[config.mk]
export PLATFORM = asap7
export DESIGN_NAME = buck_pwm_ctrl
export DESIGN_NICKNAME = d
export VERILOG_FILES = /design/src/rtl/buck_pwm_ctrl.sv
export SDC_FILE = /design/constraint.sdc
export NUM_CORES = 1
export LEC_CHECK = 0
export ABC_CLOCK_PERIOD_IN_PS = 1764
export BUFFER_PORTS_ARGS = -buffer_cell BUFx2_ASAP7_75t_R
export CAP_MARGIN = 10
export CELL_PAD_IN_SITES_DETAIL_PLACEMENT = 1
export CELL_PAD_IN_SITES_GLOBAL_PLACEMENT = 1
export CORE_MARGIN = 1.2
export CORE_UTILIZATION = 40
export CORNER = TC
export DETAILED_ROUTE_END_ITERATION = 8
export GPL_ROUTABILITY_DRIVEN = 0
export GPL_TIMING_DRIVEN = 1
export PLACE_DENSITY = 0.74
export SLEW_MARGIN = 0
export SYNTH_ARGS = -nofsm -noshare
export SYNTH_HDL_FRONTEND = slang
export SYNTH_SLANG_ARGS = --single-unit
export TNS_END_PERCENT = 10
[constraint.sdc]
# times in ps, capacitances in fF
create_clock -name clk -period 1764 [get_ports clk]
set_clock_uncertainty 10 [all_clocks]
set_input_delay 88.2 -clock clk [delete_from_list [all_inputs] [get_ports clk]]
set_output_delay 88.2 -clock clk [all_outputs]
set_load 1 [all_outputs]
[src/rtl/buck_pwm_ctrl.sv]
// Closed-loop buck gate driver: PI compensator evaluated once per PWM period,
// counter-based gate with soft-start reference ramp and over-voltage trip.
module buck_pwm_ctrl #(
  parameter int DATA_W   = 18,
  parameter int PERIOD   = 200,
  parameter int CNT_W    = 16,
  parameter int KP_SHIFT = 2,
  parameter int KI_SHIFT = 6,
  parameter int D_MIN    = 0,
  parameter int D_MAX    = 180,
  parameter int SS_STEP  = 64,
  parameter int OV_LIMIT = 40960
) (
  input  logic                     clk,
  input  logic                     rst,
  input  logic                     en,
  input  logic signed [DATA_W-1:0] v_ref,
  input  logic signed [DATA_W-1:0] v_meas,
  input  logic                     v_meas_valid,
  input  logic                     fault_clr,
  output logic                     gate,
  output logic [CNT_W-1:0]         duty,
  output logic [1:0]               state,
  output logic                     fault,
  output logic                     period_start
);

  localparam int ERR_W = DATA_W + 1;
  localparam int ACC_W = DATA_W + 8;
  localparam int U_W   = ACC_W + 1;

  localparam logic signed [ACC_W-1:0]  ACC_MAX  = {1'b0, {(ACC_W-1){1'b1}}};
  localparam logic signed [ACC_W-1:0]  ACC_MIN  = {1'b1, {(ACC_W-1){1'b0}}};
  localparam logic signed [U_W-1:0]    U_MAX    = U_W'(D_MAX);
  localparam logic signed [U_W-1:0]    U_MIN    = U_W'(D_MIN);
  localparam logic signed [DATA_W-1:0] OV_TH    = DATA_W'(OV_LIMIT);
  localparam logic [CNT_W-1:0]         CNT_LAST = CNT_W'(PERIOD - 1);

  typedef enum logic [1:0] {
    IDLE       = 2'd0,
    SOFT_START = 2'd1,
    REGULATE   = 2'd2,
    FAULT      = 2'd3
  } state_t;

  state_t                    st;
  logic [CNT_W-1:0]          cnt;
  logic signed [ACC_W-1:0]   acc;
  logic signed [DATA_W-1:0]  ref_int;
  logic signed [DATA_W-1:0]  v_hold;

  logic signed [ERR_W-1:0]   err;
  logic signed [ERR_W-1:0]   ss_sum;
  logic signed [ACC_W:0]     acc_sum;
  logic signed [ACC_W-1:0]   acc_c;
  logic signed [U_W-1:0]     u;
  logic [CNT_W-1:0]          duty_next;
  logic [CNT_W-1:0]          cnt_inc;
  logic                      err_pos;
  logic                      err_neg;
  logic                      windup_hold;
  logic                      ss_done;
  logic                      active;
  logic                      trip;
  logic                      cnt_last;

  assign state = st;

  always_comb begin
    err     = ERR_W'(ref_int) - ERR_W'(v_hold);
    err_neg = err[ERR_W-1];
    err_pos = !err[ERR_W-1] && (err != '0);

    acc_sum = (ACC_W+1)'(acc) + (ACC_W+1)'(err);
    if (acc_sum[ACC_W] != acc_sum[ACC_W-1]) begin
      acc_c = acc_sum[ACC_W] ? ACC_MIN : ACC_MAX;
    end else begin
      acc_c = acc_sum[ACC_W-1:0];
    end

    u = (U_W'(err) >>> KP_SHIFT) + (U_W'(acc_c) >>> KI_SHIFT);

    if (u > U_MAX) begin
      duty_next = CNT_W'(D_MAX);
    end else if (u < U_MIN) begin
      duty_next = CNT_W'(D_MIN);
    end else begin
      duty_next = u[CNT_W-1:0];
    end

    // Freeze the integrator while the output is pinned and error pushes further out.
    windup_hold = ((u > U_MAX) && err_pos) || ((u < U_MIN) && err_neg);

    ss_sum  = ERR_W'(ref_int) + ERR_W'(SS_STEP);
    ss_done = (ss_sum >= ERR_W'(v_ref));

    active   = (st == SOFT_START) || (st == REGULATE);
    trip     = active && v_meas_valid && (v_meas > OV_TH);
    cnt_last = (cnt == CNT_LAST);
    cnt_inc  = cnt + CNT_W'(1);
  end

  always_ff @(posedge clk or posedge rst) begin
    if (rst) begin
      st           <= IDLE;
      cnt          <= '0;
      gate         <= 1'b0;
      duty         <= '0;
      fault        <= 1'b0;
      period_start <= 1'b0;
      acc          <= '0;
      ref_int      <= '0;
      v_hold       <= '0;
    end else begin
      if (v_meas_valid) begin
        v_hold <= v_meas;
      end

      case (st)
        IDLE: begin
          cnt     <= '0;
          gate    <= 1'b0;
          duty    <= '0;
          acc     <= '0;
          ref_int <= '0;
          if (en) begin
            st           <= SOFT_START;
            period_start <= 1'b1;
          end else begin
            period_start <= 1'b0;
          end
        end

        SOFT_START, REGULATE: begin
          if (trip) begin
            st           <= FAULT;
            fault        <= 1'b1;
            cnt          <= '0;
            gate         <= 1'b0;
            duty         <= '0;
            acc          <= '0;
            ref_int      <= '0;
            period_start <= 1'b0;
          end else if (!en) begin
            st           <= IDLE;
            cnt          <= '0;
            gate         <= 1'b0;
            duty         <= '0;
            acc          <= '0;
            ref_int      <= '0;
            period_start <= 1'b0;
          end else if (cnt_last) begin
            // New duty takes effect exactly as the counter wraps, so no runt pulses.
            cnt          <= '0;
            duty         <= duty_next;
            gate         <= (CNT_W'(0) < duty_next);
            period_start <= 1'b1;
            if (!windup_hold) begin
              acc <= acc_c;
            end
            if (st == SOFT_START) begin
              if (ss_done) begin
                ref_int <= v_ref;
                st      <= REGULATE;
              end else begin
                ref_int <= ss_sum[DATA_W-1:0];
              end
            end else begin
              ref_int <= v_ref;
            end
          end else begin
            cnt          <= cnt_inc;
            gate         <= (cnt_inc < duty);
            period_start <= 1'b0;
          end
        end

        FAULT: begin
          cnt          <= '0;
          gate         <= 1'b0;
          duty         <= '0;
          period_start <= 1'b0;
          if (fault_clr && !en) begin
            st    <= IDLE;
            fault <= 1'b0;
          end
        end

        default: begin
          st <= IDLE;
        end
      endcase
    end
  end

endmodule

==> flow_summary.yaml <==
clocking:
  cts_h_tree_lvls: 3
  clkSinkCount: 91
  postCtsSetupRepairBufs: 0
  cts_root_buffer: "BUFx4_ASAP7_75t_R"
  inserted_clock_buffers: 9
  cts.path.max_buffers: 2
  cts.repair.resized: 0
  clk_pin_slew_ps: 29
  clk_latency_ps: 74
  tritoncts_clock_tree: "done"
  post_cts_hold_buffer_count: 0
synth:
  netlist_instances: 1458
  mean_instance_size_in_the_synthesized_netlist_um2: 0.1239
  synth-async-reset-ratio: 1.000
  ys_types: 53
  synth_seq_area_share: 0.1910
  synth_seq_cells: 91
  post_synth_instance_area_um2: 180.6
  synth_warnings: 1
  prevailing_post_synth_register_cell: "DFFASRHQNx1_ASAP7_75t_R"
floorplanning:
  die_w_um: 23.65
  die_h_um: 23.65
  i_o_pin_count: 62
  row_count: 78
  initial_core_util: 0.4051
  dieArea_um2: 559.2
  coreArea_um2: 445.8
timing:
  grt_setup_unrepaired: "no"
  timing.final.hold_violations: 0
  min_period_ps: 1534
  slew-limit-headroom: 0.3293
  setup_tns_ps: 0
  slew_at_the_pin_closest_to_its_max_slew_limit_ps: 214.6
  timing.final.crit_share: 0.8696
  fmax_mhz: 651.9
  timing_max_transition_violations_final: 0
  finalSetupViolCount: 0
grt:
  grt_overflow_total: 0
  gr-usage-all-layers: 0.09776
  grtUsagem3: 0.1987
  vias_in_the_first_global_route: 13210
  grt_use_m4: 0.02243
  global_route.peak_usage_layer: "M2"
  gr-usage-m2: 0.2392
  global_route_wire_length_before_repair_um: 7102
  grt_start_max_net_pins: 59
place:
  port-buffer-count: 53
  area_after_dpl_um2: 187.1
  hpwl_um: 3597
layout:
  final.fill_count: 2885
  post_layout_net_count: 1587
  final_layout_size_suffix_gt1_frac: 0.3894
  finish.instance_area_um2: 189.2
  num_antenna_cells: 0
  layout-area-overhead-vs-synth_pct: 4.764
critical_path:
  worst_ep_required_time_ps: 1810
  worstSetupEndpointType: "flop"
  arrival_ps: 1581
  critical_path.startpoint_type: "flop"
  worst_path_max_delay_cell: "DFFASRHQNx1_ASAP7_75t_R"
  cpMostUsedCell: "AND2x2_ASAP7_75t_R"
  timing.critical_path.fanout_max: 33
  setup.worst_path.class: "reg -> reg"
  critical-path-max-stage-delay_ps: 95
drt:
  firstDrtPassIters: 4
  vias_per_cell: 8.418
  route.detailed.drc: 0
  post_drt_wl_per_cell_um: 2.696
  routedLengthm2_um: 1876
  count_of_routing_violations_after_the_opening_detailed_route_iteration: 374
  postRouteWirelength_um: 4589
  final_antenna_net_count: 0
  routed-via-count: 14330
  routed-wl-m4_um: 403
  wl_m3_um: 2258
min_path:
  hp-class: "in -> async"
power:
  power_per_cell_area_nw_per_um2: 4246
  ir_drop_mv: 1.924
  p_leak_nw: 138.7
status:
  status: "finished, final reports clean"
run:
  timing.max_cap.violations: 0
[cell families (layout without fill, tap and decap cells)]
| family | after synthesis | after routing | share of synthesized area |
|---|---|---|---|
| xor+xnor | 109 | 109 | 0.09728 |
| flops | 91 | 91 | 0.1910 |
| other cells | 2 | 99 | 0.0004844 |
| buf+inv | 208 | 199 | 0.06846 |
| fa+ha+maj | 44 | 44 | 0.03399 |
| compound gates | 493 | 493 | 0.3452 |
| simple gates | 511 | 511 | 0.2636 |
[area by class of cell]
type                    count  area [um^2]  share of cell area
clock buffers              10        1.094            0.005779
clock inverters             6       0.9769            0.005163
inverters                 122        5.424             0.02867
multi-input cells        1157        133.7              0.7064
flip-flops and latches     91        34.50              0.1823
well taps                 156        4.549             0.02404
tie cells                  99        4.330             0.02289
repair buffers             61        4.680             0.02474
[per-layer routing]
layer  share of wire  up-vias
M1                 -     5373
M2              0.41     8249
M3              0.49      671
M4             0.088       34
M5             0.011        0
M6                 0        0
M7                 0        -
[cell usage after synthesis, types with 7 or more instances]
master | count | area share
AO32x1_ASAP7_75t_R | 29 | 0.019
AND3x1_ASAP7_75t_R | 81 | 0.039
AO22x1_ASAP7_75t_R | 30 | 0.022
OAI21x1_ASAP7_75t_R | 28 | 0.018
OA21x2_ASAP7_75t_R | 99 | 0.056
OA31x2_ASAP7_75t_R | 14 | 0.017
AND2x2_ASAP7_75t_R | 117 | 0.057
OR2x2_ASAP7_75t_R | 48 | 0.023
BUFx2_ASAP7_75t_R | 66 | 0.027
NAND3x1_ASAP7_75t_R | 9 | 0.0080
OAI22x1_ASAP7_75t_R | 11 | 0.0089
AND4x1_ASAP7_75t_R | 27 | 0.015
OA211x2_ASAP7_75t_R | 39 | 0.025
AO211x2_ASAP7_75t_R | 27 | 0.035
DFFASRHQNx1_ASAP7_75t_R | 91 | 0.19
AND5x1_ASAP7_75t_R | 9 | 0.0058
NOR2x1_ASAP7_75t_R | 49 | 0.024
AOI22x1_ASAP7_75t_R | 10 | 0.0081
AOI221x1_ASAP7_75t_R | 7 | 0.0079
OR4x1_ASAP7_75t_R | 27 | 0.015
XNOR2x2_ASAP7_75t_R | 77 | 0.068
NAND2x1_ASAP7_75t_R | 75 | 0.036
AOI21x1_ASAP7_75t_R | 22 | 0.014
AO31x2_ASAP7_75t_R | 10 | 0.013
MAJx2_ASAP7_75t_R | 39 | 0.028
AO221x1_ASAP7_75t_R | 29 | 0.023
INVx1_ASAP7_75t_R | 119 | 0.029
OA22x2_ASAP7_75t_R | 7 | 0.0057
OR3x1_ASAP7_75t_R | 53 | 0.026
BUFx3_ASAP7_75t_R | 10 | 0.0048
AO21x1_ASAP7_75t_R | 112 | 0.054
NOR3x1_ASAP7_75t_R | 9 | 0.0080
XOR2x2_ASAP7_75t_R | 26 | 0.023
[registers in the layout, summed over array words and instances (netlist names)]
register and cells:
acc 26, ref_int 18, v_hold 18, cnt 16, duty 8, state 2
fault 1, gate 1, period_start 1
[critical path: cells and delay by family, from the launching register on]
| family | cells | cell delay [ps] |
|---|---|---|
| AOI/OAI and AO/OA | 17 | 516 |
| xor gates and xnor gates | 2 | 91 |
| adders and majority gates | 4 | 114 |
| buffers and inverters | 3 | 197 |
| DFF | 1 | 95 |
| and+or+nand+nor | 13 | 459 |
[final timing paths]
check	from	slack (ps)	cells past startpoint	to
max in group asynchronous	rst	1583	3	acc[22]
hold / removal	rst	19	2	v_hold[0]
setup / recovery	v_hold[9]	230	39	acc[5]
min in group clk	v_meas[10]	24	2	v_hold[10]
hold reg to reg	fault	51	1	fault
setup reg to reg	v_hold[9]	230	39	acc[5]
[placed cells by master (no fill, tap or decap), drive strengths merged, types with 28 or more instances in the layout]
cell type / instances
OR3: 54
AO22: 31
MAJ: 39
NOR2: 49
OR4: 28
OA211: 39
AO221: 30
AO32: 29
INV: 126
OAI21: 28
XNOR2: 83
BUF: 71
OA21: 99
DFFASRHQN: 91
AND3: 81
AND2: 117
NAND2: 75
AO21: 112
OR2: 48
TIEHI: 91
[where the power goes]
group / switching, mW / internal [mW]
clock: 0.0247 / 0.0131
combinational: 0.349 / 0.332
sequential: 0.0203 / 0.0640
[per-stage QoR]
| step | hold slack, ps | power, mW | setup WS [ps] | utilization | instances |
|---|---|---|---|---|---|
| after floorplan | 48.30 | 0.6971 | 455.7 | - | 1555 |
| after global placement | 51.71 | 0.7545 | 250.5 | 0.4193 | 1685 |
| after detailed placement | 51.25 | 0.7633 | 254.0 | 0.4198 | 1686 |
| after CTS | 15.46 | 0.8017 | 246.3 | 0.4244 | 1702 |
| after global routing | 13.79 | 0.8348 | 185.8 | 0.4244 | 1702 |
| final | 19.09 | 0.8034 | 230.0 | 0.4244 | 1702 |
Note: power is estimated with default switching activity, not from simulation.
